This run uses the IHP SG13G2 PDK with a modified .lib file. The gates' delay, capacitance and power values were changed, so the results differ from those of the original IHP SG13G2. The other PDK files (.lef, .gds, wire RC) are unchanged.

===== config.mk =====
export PLATFORM = ihp-sg13g2
export DESIGN_NAME = trace_stack
export DESIGN_NICKNAME = d
export VERILOG_FILES = /design/src/rtl/trace_stack.sv
export SDC_FILE = /design/constraint.sdc
export NUM_CORES = 1
export LEC_CHECK = 0
export BUFFER_PORTS_ARGS = -buffer_cell sg13g2_buf_4
export CAP_MARGIN = 5
export CORE_MARGIN = 20
export CORE_UTILIZATION = 26
export DETAILED_ROUTE_END_ITERATION = 10
export GPL_ROUTABILITY_DRIVEN = 1
export LIB_FILES = /design/modified/sg13g2_stdcell_typ_1p20V_25C.lib
export PLACE_DENSITY = 0.52
export SETUP_SLACK_MARGIN = 0.02
export SYNTH_ARGS = -nofsm -noshare
export SYNTH_HDL_FRONTEND = slang
export SYNTH_SLANG_ARGS = --single-unit
export TNS_END_PERCENT = 20

===== constraint.sdc =====
create_clock -name clock -period 1.8 [get_ports clock]
set_clock_uncertainty 0.15 [all_clocks]
set_input_delay 0.36 -clock clock [delete_from_list [all_inputs] [get_ports clock]]
set_output_delay 0.36 -clock clock [all_outputs]
set_load 0.1 [all_outputs]

===== src/rtl/trace_stack.sv =====
// LIFO trail of solver variable assignments with a registered zero-latency top entry,
// live decision-level tracking and sticky misuse flags.
module trace_stack #(
  parameter int VAR_BITS = 4,
  parameter int DEPTH    = 1 << VAR_BITS,
  parameter int CNT_BITS = $clog2(DEPTH + 1)
) (
  input  logic                clock,
  input  logic                reset_n,
  input  logic                clear,
  input  logic                push_trace,
  input  logic [VAR_BITS-1:0] var_in_trace,
  input  logic                val_in_trace,
  input  logic                type_in_trace,
  input  logic                pop_trace,
  output logic [VAR_BITS-1:0] var_out_trace,
  output logic                val_out_trace,
  output logic                type_out_trace,
  output logic                empty_trace,
  output logic                full_trace,
  output logic [CNT_BITS-1:0] count,
  output logic [CNT_BITS-1:0] decision_level,
  output logic                overflow,
  output logic                underflow
);

  localparam int IDX_BITS = (DEPTH > 1) ? $clog2(DEPTH) : 1;

  typedef struct packed {
    logic [VAR_BITS-1:0] var_idx;
    logic                val;
    logic                dec;
  } entry_t;

  entry_t              mem_q [DEPTH];
  entry_t              top_q, top_d;
  entry_t              in_e, below_e, wr_data;
  logic [CNT_BITS-1:0] count_q, count_d;
  logic [CNT_BITS-1:0] dl_q, dl_d;
  logic                ovf_q, ovf_d;
  logic                unf_q, unf_d;
  logic                wr_en;
  logic [IDX_BITS-1:0] wr_idx;
  logic                is_empty, is_full;

  assign in_e     = '{var_idx: var_in_trace, val: val_in_trace, dec: type_in_trace};
  assign is_empty = (count_q == '0);
  assign is_full  = (count_q == CNT_BITS'(DEPTH));

  // Entry that becomes the top after a pop; read straight from the array so
  // back-to-back pops never stall.
  always_comb begin
    below_e = '0;
    if (count_q >= CNT_BITS'(2))
      below_e = mem_q[IDX_BITS'(count_q - CNT_BITS'(2))];
  end

  always_comb begin
    count_d = count_q;
    dl_d    = dl_q;
    top_d   = top_q;
    ovf_d   = ovf_q;
    unf_d   = unf_q;
    wr_en   = 1'b0;
    wr_idx  = IDX_BITS'(count_q);
    wr_data = in_e;
    if (clear) begin
      count_d = '0;
      dl_d    = '0;
      top_d   = '0;
      ovf_d   = 1'b0;
      unf_d   = 1'b0;
    end else begin
      case ({push_trace, pop_trace})
        2'b10: begin
          if (is_full) begin
            ovf_d = 1'b1;
          end else begin
            wr_en   = 1'b1;
            count_d = count_q + CNT_BITS'(1);
            dl_d    = dl_q + CNT_BITS'(type_in_trace);
            top_d   = in_e;
          end
        end
        2'b01: begin
          if (is_empty) begin
            unf_d = 1'b1;
          end else begin
            count_d = count_q - CNT_BITS'(1);
            dl_d    = dl_q - CNT_BITS'(top_q.dec);
            top_d   = below_e;
          end
        end
        2'b11: begin
          // Push+pop on an empty stack degenerates to a plain push.
          if (is_empty) begin
            wr_en   = 1'b1;
            count_d = count_q + CNT_BITS'(1);
            dl_d    = dl_q + CNT_BITS'(type_in_trace);
            top_d   = in_e;
          end else begin
            wr_en  = 1'b1;
            wr_idx = IDX_BITS'(count_q - CNT_BITS'(1));
            dl_d   = dl_q - CNT_BITS'(top_q.dec) + CNT_BITS'(type_in_trace);
            top_d  = in_e;
          end
        end
        default: ;
      endcase
    end
  end

  always_ff @(posedge clock or negedge reset_n) begin
    if (!reset_n) begin
      count_q <= '0;
      dl_q    <= '0;
      top_q   <= '0;
      ovf_q   <= 1'b0;
      unf_q   <= 1'b0;
    end else begin
      count_q <= count_d;
      dl_q    <= dl_d;
      top_q   <= top_d;
      ovf_q   <= ovf_d;
      unf_q   <= unf_d;
    end
  end

  // Trail storage carries no reset; only entries below count are ever observed.
  always_ff @(posedge clock) begin
    if (wr_en) mem_q[wr_idx] <= wr_data;
  end

  assign var_out_trace  = top_q.var_idx;
  assign val_out_trace  = top_q.val;
  assign type_out_trace = top_q.dec;
  assign empty_trace    = is_empty;
  assign full_trace     = is_full;
  assign count          = count_q;
  assign decision_level = dl_q;
  assign overflow       = ovf_q;
  assign underflow      = unf_q;

endmodule


===== ihp-sg13g2_excerpts/config.mk =====
# From ihp-sg13g2/config.mk (excerpt)
# A value set with ?= is a default, which the design's own settings replace.
export DONT_USE_CELLS += \
sg13g2_lgcp_1 \
sg13g2_sighold \
sg13g2_slgcp_1 \
sg13g2_dfrbp_2
export IO_PLACER_V ?= Metal2
export IO_PLACER_H ?= Metal3
export CORE_MARGIN ?= 17.5
export PLACE_DENSITY ?= 0.65
export MIN_ROUTING_LAYER    ?= Metal2
export MAX_ROUTING_LAYER    ?= Metal5

===== ihp-sg13g2_excerpts/tech.lef =====
# From ihp-sg13g2/lef/sg13g2_tech.lef (excerpt)
LAYER Metal2
  TYPE ROUTING ;
  DIRECTION VERTICAL ;
  PITCH 0.48 ;
  WIDTH 0.20 ;
END Metal2
LAYER Metal3
  TYPE ROUTING ;
  DIRECTION HORIZONTAL ;
  PITCH 0.42 ;
  WIDTH 0.20 ;
END Metal3
LAYER Metal4
  TYPE ROUTING ;
  DIRECTION VERTICAL ;
  PITCH 0.48 ;
  WIDTH 0.20 ;
END Metal4
LAYER Metal5
  TYPE ROUTING ;
  DIRECTION HORIZONTAL ;
  PITCH 0.42 ;
  WIDTH 0.20 ;
END Metal5
# From ihp-sg13g2/lef/sg13g2_stdcell.lef (excerpt)
SITE CoreSite
  CLASS CORE ;
  SIZE 0.48 BY 3.78 ;
END CoreSite

===== ihp-sg13g2_excerpts/setRC.tcl =====
# From ihp-sg13g2/setRC.tcl (excerpt)
# Resistance in kohm and capacitance in pF, per um of wire. Final timing uses extracted values instead.
set_layer_rc -layer Metal2 -resistance 2.53519E-03 -capacitance 1.69121E-04
set_layer_rc -layer Metal3 -resistance 1.54329E-03 -capacitance 1.82832E-04
set_layer_rc -layer Metal4 -resistance 6.31424E-04 -capacitance 1.66454E-04
set_layer_rc -layer Metal5 -resistance 6.84051E-04 -capacitance 8.57431E-05
set_wire_rc -signal -resistance 2.07259E-03 -capacitance 1.73072E-04
set_wire_rc -clock -resistance 2.48603E-03 -capacitance 1.44812E-04

===== ihp-sg13g2_excerpts/modified/cells.lib =====
/* modified .lib: these are not the original PDK's values */
/* Excerpt of the modified library that the flow read. Cells: for some kinds of gate, the type with
   the most instances after synthesis (run 1). It also covers part of the worst setup path after
   layout (run 1). Some of that path's arcs have their delay table, with only the index points near
   the path's slews and loads. The other tables are samples, cut to their first index points.
   Everything else is left out. */
/* /design/modified/sg13g2_stdcell_typ_1p20V_25C.lib (modified) */
library (sg13g2_stdcell_typ_1p20V_25C) {
  delay_model : table_lookup;
  capacitive_load_unit (1,pf);
  leakage_power_unit : "1pW";
  time_unit : "1ns";
  voltage_unit : "1V";
  nom_voltage : 1.2;
  power_lut_template (POWER_7x7ds1) {
    variable_1 : input_transition_time;
    variable_2 : total_output_net_capacitance;
  }
  lu_table_template (TIMING_DELAY_7x7ds1) {
    variable_1 : input_net_transition;
    variable_2 : total_output_net_capacitance;
  }
  power_lut_template (passive_POWER_7x1ds1) {
    variable_1 : input_transition_time;
  }
  cell (sg13g2_a21oi_1) {
    area : 9.072;
    cell_leakage_power : 89.2921;
    pin (Y) {
      direction : "output";
      function : "!((A1*A2)+B1)";
      timing () {
        related_pin : "A1";
        timing_sense : negative_unate;
        timing_type : combinational;
        cell_rise (TIMING_DELAY_7x7ds1) {
          index_1 ("0.0186, 0.0966, 0.174");
          index_2 ("0.001, 0.0234");
          values ( \
            "0.0684889, 0.260906", \
            "0.106066, 0.308297", \
            "0.126635, 0.34814" \
          );
        }
      }
    }
    pin (A1) {
      direction : "input";
      capacitance : 0.00277281;
    }
    pin (A2) {
      direction : "input";
      capacitance : 0.00280553;
    }
    pin (B1) {
      direction : "input";
      capacitance : 0.00264803;
    }
  }
  cell (sg13g2_and2_1) {
    area : 9.072;
    cell_leakage_power : 61.9245;
    pin (X) {
      direction : "output";
      function : "(A*B)";
      timing () {
        related_pin : "A";
        timing_sense : positive_unate;
        timing_type : combinational;
        cell_rise (TIMING_DELAY_7x7ds1) {
          index_1 ("0.0186, 0.0966");
          index_2 ("0.001, 0.0234, 0.039");
          values ( \
            "0.0716013, 0.145889, 0.193088", \
            "0.106366, 0.181705, 0.228822" \
          );
        }
      }
    }
    pin (A) {
      direction : "input";
      capacitance : 0.00211032;
    }
    pin (B) {
      direction : "input";
      capacitance : 0.00210498;
    }
  }
  cell (sg13g2_buf_1) {
    area : 7.2576;
    cell_leakage_power : 90.4599;
    pin (X) {
      direction : "output";
      function : "A";
    }
    pin (A) {
      direction : "input";
      capacitance : 0.00190125;
    }
  }
  cell (sg13g2_buf_16) {
    area : 45.36;
    pin (X) {
      direction : "output";
      function : "A";
      timing () {
        related_pin : "A";
        timing_sense : positive_unate;
        timing_type : combinational;
        cell_rise (TIMING_DELAY_7x7ds1) {
          index_1 ("0.0186, 0.0966");
          index_2 ("0.001, 0.3744");
          values ( \
            "0.0593278, 0.137739", \
            "0.0992266, 0.178903" \
          );
        }
      }
    }
    pin (A) {
      direction : "input";
      capacitance : 0.0143219;
    }
  }
  cell (sg13g2_dfrbpq_1) {
    area : 48.9888;
    cell_leakage_power : 464.57;
    pin (Q) {
      direction : "output";
      function : "IQ";
    }
    pin (CLK) {
      direction : "input";
      capacitance : 0.00310204;
      internal_power () {
        rise_power (passive_POWER_7x1ds1) {
          index_1 ("0.0186, 0.0966");
          values ( \
            "0.00983165, 0.00948784" \
          );
        }
      }
    }
    pin (D) {
      direction : "input";
      capacitance : 0.00158997;
    }
    pin (RESET_B) {
      direction : "input";
      capacitance : 0.00569706;
    }
    ff (IQ,IQN) {
      clear : "RESET_B'";
      clocked_on : "CLK";
      next_state : "D";
    }
  }
  cell (sg13g2_dfrbpq_2) {
    area : 50.8032;
    pin (Q) {
      direction : "output";
      function : "IQ";
      timing () {
        related_pin : "CLK";
        timing_sense : non_unate;
        timing_type : rising_edge;
        cell_fall (TIMING_DELAY_7x7ds1) {
          index_1 ("0.0186, 0.0966");
          index_2 ("0.001, 0.0468");
          values ( \
            "0.15512, 0.213127", \
            "0.190067, 0.248007" \
          );
        }
      }
    }
    pin (CLK) {
      direction : "input";
      capacitance : 0.00311255;
    }
    pin (D) {
      direction : "input";
      capacitance : 0.00159407;
    }
    pin (RESET_B) {
      direction : "input";
      capacitance : 0.00574641;
    }
    ff (IQ,IQN) {
      clear : "RESET_B'";
      clocked_on : "CLK";
      next_state : "D";
    }
  }
  cell (sg13g2_inv_1) {
    area : 5.4432;
    cell_leakage_power : 28.9815;
    pin (Y) {
      direction : "output";
      function : "!(A)";
    }
    pin (A) {
      direction : "input";
      capacitance : 0.00249468;
    }
  }
  cell (sg13g2_inv_4) {
    area : 10.8864;
    pin (Y) {
      direction : "output";
      function : "!(A)";
      timing () {
        related_pin : "A";
        timing_sense : negative_unate;
        timing_type : combinational;
        cell_rise (TIMING_DELAY_7x7ds1) {
          index_1 ("0.0186, 0.0966");
          index_2 ("0.001, 0.0936, 0.156");
          values ( \
            "0.01671, 0.0844096, 0.127816", \
            "0.031066, 0.126824, 0.17191" \
          );
        }
      }
    }
    pin (A) {
      direction : "input";
      capacitance : 0.00976236;
    }
  }
  cell (sg13g2_mux2_1) {
    area : 18.144;
    cell_leakage_power : 204.461;
    pin (X) {
      direction : "output";
      function : "(!S*A0)+(S*A1)";
      timing () {
        related_pin : "A0";
        timing_sense : positive_unate;
        timing_type : combinational;
        cell_rise (TIMING_DELAY_7x7ds1) {
          index_1 ("0.0186, 0.0966");
          index_2 ("0.001, 0.0234");
          values ( \
            "0.0645429, 0.122237", \
            "0.0935559, 0.151521" \
          );
        }
      }
      internal_power () {
        related_pin : "S";
        rise_power (POWER_7x7ds1) {
          index_1 ("0.0186, 0.0966");
          index_2 ("0.001, 0.0234");
          values ( \
            "0.0111644, 0.0116326", \
            "0.0110521, 0.0114965" \
          );
        }
      }
    }
    pin (A0) {
      direction : "input";
      capacitance : 0.00264152;
    }
    pin (A1) {
      direction : "input";
      capacitance : 0.00274038;
    }
    pin (S) {
      direction : "input";
      capacitance : 0.00479779;
    }
  }
  cell (sg13g2_nand2_1) {
    area : 7.2576;
    cell_leakage_power : 35.7481;
    pin (Y) {
      direction : "output";
      function : "!(A*B)";
      timing () {
        related_pin : "A";
        timing_sense : negative_unate;
        timing_type : combinational;
        cell_rise (TIMING_DELAY_7x7ds1) {
          index_1 ("0.0186, 0.0966, 0.174");
          index_2 ("0.001, 0.0234, 0.039");
          values ( \
            "0.0213549, 0.0816487, 0.12229", \
            "0.0410833, 0.121742, 0.163834", \
            "0.0509285, 0.15351, 0.200628" \
          );
        }
      }
    }
    pin (A) {
      direction : "input";
      capacitance : 0.00225103;
    }
    pin (B) {
      direction : "input";
      capacitance : 0.00232293;
    }
  }
  cell (sg13g2_nor2_1) {
    area : 7.2576;
    cell_leakage_power : 38.974;
    pin (Y) {
      direction : "output";
      function : "!(A+B)";
      timing () {
        related_pin : "A";
        timing_sense : negative_unate;
        timing_type : combinational;
        cell_rise (TIMING_DELAY_7x7ds1) {
          index_1 ("0.0186, 0.0966, 0.174");
          index_2 ("0.001, 0.0234");
          values ( \
            "0.0419479, 0.172917", \
            "0.0656106, 0.20404", \
            "0.078468, 0.231196" \
          );
        }
      }
    }
    pin (A) {
      direction : "input";
      capacitance : 0.00364882;
    }
    pin (B) {
      direction : "input";
      capacitance : 0.00350287;
    }
  }
  cell (sg13g2_o21ai_1) {
    area : 9.072;
    cell_leakage_power : 94.98;
    pin (Y) {
      direction : "output";
      function : "!((A1+A2)*B1)";
      timing () {
        related_pin : "A1";
        timing_sense : negative_unate;
        timing_type : combinational;
        cell_rise (TIMING_DELAY_7x7ds1) {
          index_1 ("0.0186, 0.0966");
          index_2 ("0.001, 0.0234");
          values ( \
            "0.0835519, 0.279534", \
            "0.119185, 0.32004" \
          );
        }
      }
      internal_power () {
        related_pin : "B1";
        rise_power (POWER_7x7ds1) {
          index_1 ("0.0186, 0.0966");
          index_2 ("0.001, 0.0234, 0.039");
          values ( \
            "0.00198506, 0.00258703, 0.00257809", \
            "0.00180529, 0.00231037, 0.00235605" \
          );
        }
      }
    }
    pin (A1) {
      direction : "input";
      capacitance : 0.00286582;
    }
    pin (A2) {
      direction : "input";
      capacitance : 0.00283951;
    }
    pin (B1) {
      direction : "input";
      capacitance : 0.00272819;
    }
  }
  cell (sg13g2_or2_1) {
    area : 9.072;
    cell_leakage_power : 59.7454;
    pin (X) {
      direction : "output";
      function : "(A+B)";
    }
    pin (A) {
      direction : "input";
      capacitance : 0.00204906;
    }
    pin (B) {
      direction : "input";
      capacitance : 0.00190661;
    }
  }
  cell (sg13g2_or2_2) {
    area : 10.8864;
    pin (X) {
      direction : "output";
      function : "(A+B)";
      timing () {
        related_pin : "A";
        timing_sense : positive_unate;
        timing_type : combinational;
        cell_fall (TIMING_DELAY_7x7ds1) {
          index_1 ("0.0186, 0.0966");
          index_2 ("0.001, 0.0468");
          values ( \
            "0.163974, 0.270664", \
            "0.205666, 0.313067" \
          );
        }
      }
    }
    pin (A) {
      direction : "input";
      capacitance : 0.00203855;
    }
    pin (B) {
      direction : "input";
      capacitance : 0.00189541;
    }
  }
  cell (sg13g2_tiehi) {
    area : 7.2576;
    cell_leakage_power : 43.5496;
    pin (L_HI) {
      direction : "output";
      function : "1";
    }
  }
  cell (sg13g2_xnor2_1) {
    area : 14.5152;
    cell_leakage_power : 126.599;
    pin (Y) {
      direction : "output";
      function : "!(A^B)";
      timing () {
        related_pin : "A";
        timing_sense : non_unate;
        timing_type : combinational;
        cell_rise (TIMING_DELAY_7x7ds1) {
          index_1 ("0.0186, 0.0966");
          index_2 ("0.001, 0.0234, 0.039");
          values ( \
            "0.0549401, 0.188279, 0.27911", \
            "0.0827572, 0.220769, 0.311968" \
          );
        }
      }
    }
    pin (A) {
      direction : "input";
      capacitance : 0.0053407;
    }
    pin (B) {
      direction : "input";
      capacitance : 0.00483389;
    }
  }
}

Results with the modified .lib:
# [Cells and area after synthesis (run 1), for the excerpt's cell types]
[synth_cells_by_type] lib_cell="dfrbpq_1" n=114 area_um2=5584.7
[synth_cells_by_type] lib_cell="mux2_1" n=107 area_um2=1941.4
[synth_cells_by_type] lib_cell="o21ai_1" n=48 area_um2=435.5
[synth_cells_by_type] lib_cell="buf_1" n=31 area_um2=225.0
[synth_cells_by_type] lib_cell="nor2_1" n=30 area_um2=217.7
[synth_cells_by_type] lib_cell="a21oi_1" n=28 area_um2=254.0
[synth_cells_by_type] lib_cell="nand2_1" n=25 area_um2=181.4
[synth_cells_by_type] lib_cell="xnor2_1" n=9 area_um2=130.6
[synth_cells_by_type] lib_cell="inv_1" n=8 area_um2=43.5
[synth_cells_by_type] lib_cell="and2_1" n=6 area_um2=54.4
[synth_cells_by_type] lib_cell="or2_1" n=6 area_um2=54.4
[synth_cells_by_type] lib_cell="buf_16" n=1 area_um2=45.4
[synth_cells_by_type] lib_cell="tiehi" n=1 area_um2=7.3
[synth_cells_by_type] lib_cell="other types (25)" n=157 area_um2=2087.9
[synth_cells_by_type] lib_cell="total" n=571 area_um2=11263.3

# [Cell delays on the worst setup path of the routed design (run 1)]
# Loads are pin plus wire capacitance. Wire resistance can move a delay away from a plain table lookup.
[layout_launch] path_kind="reg2out" launch_clock_arrival_ns=0.3669
[layout_path_arcs] lib_cell="dfrbpq_2" arc="CLK to Q" edges="rise to fall" wire_delay_in_ns=0.0000 in_slew_ns=0.0240 output_load_pF=0.0446 arc_delay_ns=0.2120 t_out_ns=0.5788
[layout_path_arcs] lib_cell="or3_1" arc="B to X" edges="fall to fall" wire_delay_in_ns=0.0012 in_slew_ns=0.0755 output_load_pF=0.0122 arc_delay_ns=0.2534 t_out_ns=0.8334
[layout_path_arcs] lib_cell="or2_2" arc="A to X" edges="fall to fall" wire_delay_in_ns=0.0001 in_slew_ns=0.0832 output_load_pF=0.0146 arc_delay_ns=0.2304 t_out_ns=1.0639
[layout_path_arcs] lib_cell="inv_4" arc="A to Y" edges="fall to rise" wire_delay_in_ns=0.0002 in_slew_ns=0.0670 output_load_pF=0.0371 arc_delay_ns=0.0585 t_out_ns=1.1226
[layout_path_arcs] lib_cell="buf_16" arc="A to X" edges="rise to rise" wire_delay_in_ns=0.0006 in_slew_ns=0.0518 output_load_pF=0.1038 arc_delay_ns=0.0972 t_out_ns=1.2204
[layout_path_end] arrival_ns=1.2222 required_ns=1.2900 setup_slack_ns=0.0678

Results with the modified .lib:
==> results of run 1 <==
[registers in the layout, summed over array words and instances (netlist names)]
register and flops:
type_out_trace 1, overflow 1, mem_q 96, val_out_trace 1
decision_level 5, underflow 1, var_out_trace 4, count 5
[synth_stat cells (all sizes together)]
cell type and number:
nand2 27, nor2 33, nand4 2, buf 64, xor2 5, a221oi 4, tiehi 1, mux2 107
nand3b 4, inv 10, a22oi 13, nand3 24, and3 2, or2 6, dfrbpq 114, and4 4
o21ai 48, and2 6, xnor2 9, a21oi 31, mux4 12, nor4 1, nand2b 20, nor3 9
nor2b 8, a21o 3, or3 4
[power by group]
part           switching, mW  internal (mW)
clock network           1.01           2.64
registers              0.273           3.92
logic                   1.51           1.38
total                   2.79           7.94
[critical path, delay by kind of cell, from the launching register on]
kind          cells  cell delay, ns
simple gates      2            0.48
flops             1            0.21
buf+inv           2            0.16
[cells by family (layout without fill, tap and decap cells)]
family                 after synthesis  in the layout  share of synthesized area
flip-flops                         114            114                      0.496
XOR/XNOR                            14             14                     0.0180
AND/OR/NAND/NOR                    150            150                      0.121
AO/OA/AOI/OAI                       99             99                     0.0861
other                                1             96                   0.000644
multiplexers                       119            119                      0.213
buffers and inverters               74            177                     0.0652
[metrics by stage]
step           setup TNS, ns  hold slack, ns  worst slack, ns  cells
4_1_cts                    0          0.0311           0.0213    766
3_5_place_dp               0           0.123           0.0444    702
6_report                   0          0.0392           0.0678    769
5_1_grt              -0.0237          0.0180          -0.0237    769
3_3_place_gp               0           0.122           0.0236    702
2_1_floorplan              0           0.113           0.0162    666
[cell type report]
class,instances,area share
Clock buffer,63,0.122
Inverter,10,0.00465
Sequential cell,114,0.398
Multi-Input combinational cell,382,0.352
Tie cell,96,0.0496
Timing Repair Buffer,104,0.0735
[repair_timing]
item | CTS | global route
pin swaps | 1 | 4
setup buffers | 1 | 3
setup endpoints to repair | 2 | 26
gates resized for setup | 4 | 6
cloned | 0 | 0
[path summary, 6_finish.rpt]
path | start | to | slack (ns)
worst max-delay path | count[0] | full_trace | 0.07
worst min-delay path | var_in_trace[1] | mem_q[13][3] | 0.04
worst max register to register | count[0] | mem_q[11][4] | 0.16
worst min register to register | mem_q[10][0] | mem_q[10][0] | 0.13
max in group asynchronous | reset_n | count[1] | 1.14
min in group asynchronous | reset_n | underflow | 0.07
[per-layer routing]
layer	routed length (microns)	vias to the layer above
Metal1	-	2400
Metal2	11300	2060
Metal3	11300	85
Metal4	547	2
Metal5	8	-
==> run_results.csv, run 1 <==
group,metric,value,unit
yosys,synth_sequential_area_ratio,0.496,
yosys,synth.top_cell.area_share,0.496,
sta,worst_pin_slew,0.285,ns
setup_path,crit_slowest_cell,"sg13g2_or3_1",
die,fp.dieArea,61600,sq um
clock_network,cts-hold-fix-buffers,0,
grt,metal3_usage,0.0926,
clock_network,h_tree_depth_reported_by_cts,5,
layout,number_of_fill_cells_in_the_layout,2712,
clock_network,clk_root_buffer_cell,"sg13g2_buf_8",
layout,fin_area,14000,sq um
yosys,synth-seq-cells,114,
yosys,count_of_distinct_cell_types_in_the_synthesized_netlist,38,
setup_path,worst_setup_path_start_kind,"register",
grt,groute.usage.overall,0.0517,
route,vias_per_cell,5.91,
sta,final.min_clock_period,1.73,ns
power_and_ir_drop,vdd.ir_drop.worst,0.0102,V
clock_network,clk_pin_slew_worst_setup_hold_paths,0.03,ns
setup_path,ff2ff_path_depth,7,
place,hpwl,17400,microns
grt,grt_start_max_net_pins,17,
grt,gr-total-overflow,0,
clock_network,clock_path_buffers,3,
place,post_dp_cell_area,12200,sq um
layout,num_antenna_cells,0,
yosys,synth.largest_area_cell,"sg13g2_dfrbpq_1",
die,die_width,248,microns
route,first_iter_violations,200,
grt,grt.metal4_usage,0,
sta,final-setup-viol-count,0,
place,gp_congestion,0.483,
run_status,failed_checks,"fanout limit",
layout,most-common-layout-cells,"sg13g2_dfrbpq_1 (111), sg13g2_mux2_1 (107), sg13g2_tiehi (96), sg13g2_buf_1 (63), sg13g2_o21ai_1 (48)",
layout,layout-drive-gt1-share,0.165,
die,num_io_pins,31,
sta,period_share,0.962,
route,vias,4547,
yosys,avgSynthCellArea,19.7,sq um
sta,slew_headroom,0.886,
run_status,status,"finished with violations",
power_and_ir_drop,total_chip_power,10.7,mW
route,firstDrtPassIters,5,
hold_path,holdPathStages,2,
layout,layout.core_utilization,0.331,
grt,grt_most_used_layer,"Metal2",
clock_network,cts_num_sinks,114,
route,routed_wirelength,23100,microns
layout,final_nets,768,
sta,rsz0062_at_grt,"yes",
layout,multiInputGateArea,4950,sq um
route,drt_drc_violations_left,0,
power_and_ir_drop,leakage_dissipation,1410,nW
die,floorplan.initialDensity,0.266,
setup_path,cpPeakStageDelay,0.25,ns
yosys,syn_area,11300,sq um
layout,seqCellArea,5590,sq um
setup_path,endpoint_kind,"output pin",
setup_path,worst-path-max-fanout,7,
layout,layout_commonest_cell,"sg13g2_dfrbpq_1",
setup_path,timing_worst_setup_path_type,"register to output pin",
die,nWellTaps,0,
setup_path,critical_path_arrival,1.22,ns
setup_path,worstPathCellList,"or3_1 > or2_2 > inv_4 > buf_16",
clock_network,cts_inserted_buffers,49,
sta,max_freq,0.577,GHz
sta,maxSlewViolCount,0,
route,routedWlPerCell,30.1,microns
power_and_ir_drop,powerDensity,765,nW/um^2
hold_path,hold_class,"primary input to register",
yosys,yosys_warnings,1,
yosys,synthCells,571,
grt,via_count_of_the_first_global_routing_pass,4999,
die,rows,54,
die,die-height,248,microns
place,io_buffers,30,
route,antenna_violating_nets_post_route,0,
sta,finalHoldViolations,0,
yosys,yosys-top-cells-area,"sg13g2_dfrbpq_1 (50%), sg13g2_mux2_1 (17%), sg13g2_mux4_1 (4.1%)",
grt,grt_first_pass_wirelength,35600,microns
layout,area_delta_synth_final,24.6,%
sta,fanout_violations,1,
clock_network,cts_tree,"built",
die,floorplan.core_area,42400,sq um
clock_network,clk-insertion-delay-late,0.37,ns
setup_path,timing.critical_path.required,1.29,ns
run,maxCapViolations,0,
grt,initial_antenna_violation_count,0,
grt,gr-usage-metal2,0.116,
Note: power is estimated with default switching activity, not from simulation.
==> run 2, diff against run 1 <==
==> constraint.sdc (replaced) <==
create_clock -name clock -period 2.05 [get_ports clock]
set_clock_uncertainty 0.15 [all_clocks]
set_input_delay 0.41 -clock clock [delete_from_list [all_inputs] [get_ports clock]]
set_output_delay 0.41 -clock clock [all_outputs]
set_load 0.1 [all_outputs]
Results with the modified .lib:
==> run_results.csv, run 2 (synthesis gave the netlist of run 1 again) <==
group,metric,value,unit
run_status,status,"finished with violations",
run_status,failed_checks,"fanout limit",
route,antenna_violating_nets_post_route,0,
clock_network,clk_root_buffer_cell,"sg13g2_buf_8",
layout,final_nets,767,
run,maxCapViolations,0,
clock_network,clk-insertion-delay-late,0.37,ns
route,drt_drc_violations_left,0,
place,hpwl,16900,microns
power_and_ir_drop,power.share.combinational,0.268,
die,floorplan.initialDensity,0.266,
layout,finish.cell_count_without_fillers,768,
clock_network,cts_tree,"built",
power_and_ir_drop,internal_power,6.97,mW
sta,hold_ws,0.0667,ns
layout,num_antenna_cells,0,
die,die_width,248,microns
setup_path,timing.critical_path.required,1.49,ns
power_and_ir_drop,powerDensity,671,nW/um^2
sta,max_freq,0.512,GHz
layout,layout.core_utilization,0.329,
layout,fin_area,14000,sq um
grt,via_count_of_the_first_global_routing_pass,4923,
clock_network,h_tree_depth_reported_by_cts,5,
grt,grt_first_pass_wirelength,35000,microns
die,nWellTaps,0,
grt,gr-total-overflow,0,
route,vias_per_cell,6.03,
sta,rsz0062_at_grt,"yes",
clock_network,clock_path_buffers,3,
sta,postLayoutSetupSlackWorst,0.0984,ns
power_and_ir_drop,seq_power_share,0.391,
clock_network,cts_num_sinks,114,
clock_network,clk_pin_slew_worst_setup_hold_paths,0.03,ns
sta,final.min_clock_period,1.95,ns
setup_path,critical_path_arrival,1.39,ns
hold_path,hold_class,"primary input to register",
sta,period_share,0.952,
die,die-height,248,microns
die,rows,54,
die,fp.dieArea,61600,sq um
power_and_ir_drop,p_sw,2.40,mW
layout,layout_commonest_cell,"sg13g2_dfrbpq_1",
die,floorplan.core_area,42400,sq um
setup_path,endpoint_kind,"output pin",
power_and_ir_drop,leakage_dissipation,1410,nW
layout,largest-register,"mem_q",
sta,final-setup-viol-count,0,
setup_path,r2r_slack,0.16,ns
route,routedWlPerCell,29.4,microns
place,io_buffers,30,
setup_path,worst-path-max-fanout,8,
sta,finalHoldViolations,0,
place,post_placement_cell_count,696,
power_and_ir_drop,switching_share,0.256,
place,gp_congestion,0.494,
layout,largest_reg_flops,96,
sta,slew_headroom,0.847,
die,num_io_pins,31,
sta,fanout_violations,1,
layout,area_delta_synth_final,24.0,%
setup_path,worst_setup_path_start_kind,"register",
route,first_iter_violations,161,
grt,initial_antenna_violation_count,0,
grt,grt_start_max_net_pins,17,
clock_network,cts_inserted_buffers,49,
power_and_ir_drop,total_chip_power,9.38,mW
sta,maxSlewViolCount,0,
place,setup_slack_after_placement,0.235,ns
setup_path,timing_worst_setup_path_type,"register to output pin",
route,firstDrtPassIters,5,
layout,most-common-layout-cells,"sg13g2_dfrbpq_1 (114), sg13g2_mux2_1 (107), sg13g2_tiehi (96), sg13g2_buf_1 (68), sg13g2_o21ai_1 (48)",
power_and_ir_drop,vdd.ir_drop.worst,0.0148,V
layout,layout-drive-gt1-share,0.151,
sta,setup_total_negative_slack,0,ns
grt,groute.usage.overall,0.0503,
route,routed_wirelength,22600,microns
clock_network,cts-hold-fix-buffers,0,
place,post_dp_cell_area,12200,sq um
power_and_ir_drop,clock_power_share,0.340,
route,vias,4634,
sta,worst_pin_slew,0.383,ns
==> run 2: cell count changes in the layout (fill, tap and decap cells not counted), sizes merged <==
cell and delta:
buf -1
==> run 2: repair_timing <==
item | 4_1_cts | 5_1_grt
setup endpoints to repair | 2 | 2
endpoints found under the hold margin | 0 | 0
pin swaps | 1 | 2
gates resized for setup | 1 | 2
setup buffers | 1 | 8
==> run 2: final timing paths <==
path                       cells past startpoint   startpoint           endpoint
max                                            5     count[2]        empty_trace
min                                            2        clear           overflow
max reg2reg                                    8     count[2]   var_out_trace[2]
min reg2reg                                    1  mem_q[3][2]        mem_q[3][2]
max in group asynchronous                      2      reset_n  decision_level[0]
min in group asynchronous                      1      reset_n  decision_level[1]
==> run 2: cell type report <==
class,count,area [sq um]
Fill cell,2744,28500
Clock buffer,63,1710
Sequential cell,114,5580
Tie cell,96,697
Multi-Input combinational cell,382,4940
Timing Repair Buffer,103,983
Inverter,10,61.7
==> run 2: power by group through the flow <==
stage / logic [mW] / registers (mW) / clock network (mW)
2_1_floorplan: 1.77 / 3.87 / 0
3_3_place_gp: 2.45 / 3.70 / 0
3_5_place_dp: 2.45 / 3.70 / 0
4_1_cts: 2.47 / 3.68 / 3.23
5_1_grt: 2.72 / 3.72 / 3.36
6_report: 2.52 / 3.67 / 3.19
==> run 2: metal layers <==
| metal | vias to the layer above | track usage | routed length (microns) |
|---|---|---|---|
| Metal3 | 72 | 0.0886 | 11100 |
| Metal5 | - | 0 | 35 |
| Metal2 | 2153 | 0.115 | 11100 |
| Metal4 | 4 | 0 | 324 |
| Metal1 | 2405 | - | - |
==> run 2: worst max-delay path: stages, from the launching register on <==
cell,delay [ns]
sg13g2_dfrbpq_1,0.18
sg13g2_buf_1,0.18
sg13g2_nor3_2,0.24
sg13g2_nand2_1,0.16
sg13g2_inv_2,0.11
sg13g2_buf_8,0.14
==> run 3, diff against run 2 <==
--- a/config.mk
+++ b/config.mk
@@ -5,14 +5,14 @@
 export SDC_FILE = /design/constraint.sdc
 export NUM_CORES = 1
 export LEC_CHECK = 0
-export BUFFER_PORTS_ARGS = -buffer_cell sg13g2_buf_4
 export CAP_MARGIN = 5
-export CORE_MARGIN = 20
+export CORE_MARGIN = 30
 export CORE_UTILIZATION = 26
 export DETAILED_ROUTE_END_ITERATION = 10
+export DONT_BUFFER_PORTS = 1
 export GPL_ROUTABILITY_DRIVEN = 1
 export LIB_FILES = /design/modified/sg13g2_stdcell_typ_1p20V_25C.lib
-export PLACE_DENSITY = 0.52
+export PLACE_DENSITY = 0.51
 export SETUP_SLACK_MARGIN = 0.02
 export SYNTH_ARGS = -nofsm -noshare
 export SYNTH_HDL_FRONTEND = slang
Results with the modified .lib:
==> run_results.csv, run 3 (synthesis gave the netlist of run 1 again) <==
group,metric,value,unit
layout,layout.core_utilization,0.321,
sta,finalHoldViolations,0,
setup_path,worst_setup_path_start_kind,"register",
layout,layout-drive-gt1-share,0.118,
power_and_ir_drop,vdd.ir_drop.worst,0.00641,V
die,die-height,268,microns
route,routed_wirelength,25300,microns
layout,fin_area,13900,sq um
grt,gr-total-overflow,0,
route,firstDrtPassIters,4,
route,route.metal3.wl,13000,microns
sta,postLayoutSetupSlackWorst,0.0708,ns
setup_path,ff2ff_path_depth,8,
sta,rsz0062_at_grt,"yes",
sta,final.min_clock_period,1.98,ns
sta,worst_pin_slew,0.512,ns
route,drt_drc_violations_left,0,
die,nWellTaps,0,
die,rows,55,
setup_path,endpoint_kind,"output pin",
hold_path,hold_class,"primary input to register",
route,first_iter_violations,200,
power_and_ir_drop,total_chip_power,9.33,mW
die,die_width,268,microns
grt,grt_first_pass_wirelength,35200,microns
die,fp.dieArea,71900,sq um
grt,groute.usage.overall,0.0440,
route,wl_metal4,573,microns
clock_network,clk-insertion-delay-late,0.38,ns
power_and_ir_drop,p_sw,2.42,mW
place,post_dp_cell_area,11700,sq um
sta,max_freq,0.505,GHz
run,maxCapViolations,0,
die,num_io_pins,31,
power_and_ir_drop,internal_power,6.91,mW
power_and_ir_drop,powerDensity,673,nW/um^2
place,io_buffers,0,
setup_path,timing.critical_path.required,1.49,ns
clock_network,cts_inserted_buffers,49,
place,post_placement_cell_count,653,
hold_path,holdPathStages,1,
layout,area_delta_synth_final,23.1,%
sta,period_share,0.965,
place,gp_congestion,0.502,
clock_network,clock_path_buffers,3,
setup_path,timing_worst_setup_path_type,"register to output pin",
power_and_ir_drop,power.share.combinational,0.257,
sta,slew_headroom,0.796,
layout,largest-register,"mem_q",
run_status,status,"finished with violations",
clock_network,cts_tree,"built",
layout,num_antenna_cells,0,
clock_network,cts_num_sinks,114,
route,detail_route.wirelength.metal2,11700,microns
power_and_ir_drop,switching_share,0.260,
sta,fanout_violations,2,
clock_network,clk_pin_slew_worst_setup_hold_paths,0.03,ns
power_and_ir_drop,clock_power_share,0.344,
place,setup_slack_after_placement,0.237,ns
grt,initial_antenna_violation_count,0,
die,floorplan.core_area,43200,sq um
layout,most-common-layout-cells,"sg13g2_dfrbpq_1 (114), sg13g2_mux2_1 (107), sg13g2_tiehi (96), sg13g2_buf_1 (50), sg13g2_o21ai_1 (48)",
place,hpwl,16100,microns
sta,final-setup-viol-count,0,
grt,via_count_of_the_first_global_routing_pass,4834,
layout,layout_commonest_cell,"sg13g2_dfrbpq_1",
sta,setup_total_negative_slack,0,ns
layout,final_nets,747,
layout,finish.cell_count_without_fillers,748,
die,floorplan.initialDensity,0.261,
grt,grt_start_max_net_pins,27,
setup_path,critical_path_arrival,1.42,ns
clock_network,h_tree_depth_reported_by_cts,5,
sta,hold_ws,0.00690,ns
setup_path,worst-path-max-fanout,8,
sta,maxSlewViolCount,0,
route,vias_per_cell,6.07,
power_and_ir_drop,seq_power_share,0.399,
route,antenna_violating_nets_post_route,0,
route,routedWlPerCell,33.8,microns
route,vias,4543,
power_and_ir_drop,leakage_dissipation,1450,nW
run_status,failed_checks,"fanout limit",
layout,largest_reg_flops,96,
clock_network,clk_root_buffer_cell,"sg13g2_buf_8",
run 3: worst paths after layout:
path	from	to	slack (ns)
worst max-delay path	count[0]	full_trace	0.07
worst min-delay path	var_in_trace[2]	mem_q[15][4]	0.007
worst max register to register	count[1]	mem_q[15][0]	0.22
worst min register to register	mem_q[7][5]	mem_q[7][5]	0.13
max in group asynchronous	reset_n	var_out_trace[0]	0.81
min in group asynchronous	reset_n	underflow	0.57
run 3: timing repair:
action,CTS,global route
setup endpoints to repair,2,2
pin swaps,0,2
endpoints found under the hold margin,47,26
gates resized for setup,5,2
cloned,0,0
hold buffers,10,17
setup buffers,0,1
run 3: per-layer routing:
layer,track usage,vias to the layer above,part of all wire
Metal3,0.0805,66,0.52
Metal5,0,-,0.00032
Metal2,0.0954,2122,0.46
Metal1,-,2351,-
Metal4,0.00131,4,0.023
run 3: power groups by stage:
stage                     Combinational [mW]  Clock (mW)  Sequential, mW
after floorplan                         1.77           0            3.87
after global placement                  2.28           0            3.75
after detailed placement                2.27           0            3.75
after CTS                               2.35        3.24            3.73
after global routing                    2.59        3.36            3.78
final                                   2.40        3.21            3.72
run 3: critical path, cell delays in order (launching register included):
cell and delay, ns:
sg13g2_dfrbpq_1 0.19, sg13g2_or3_1 0.27, sg13g2_or2_2 0.32, sg13g2_inv_2 0.08
sg13g2_buf_4 0.19
run 3: final cells by class:
class | instances | area, sq um
inverter | 10 | 61.7
tie | 96 | 697
clock buffer | 63 | 1710
multi-input combinational | 382 | 4940
fill | 2825 | 29300
sequential | 114 | 5580
timing repair buffer | 83 | 878
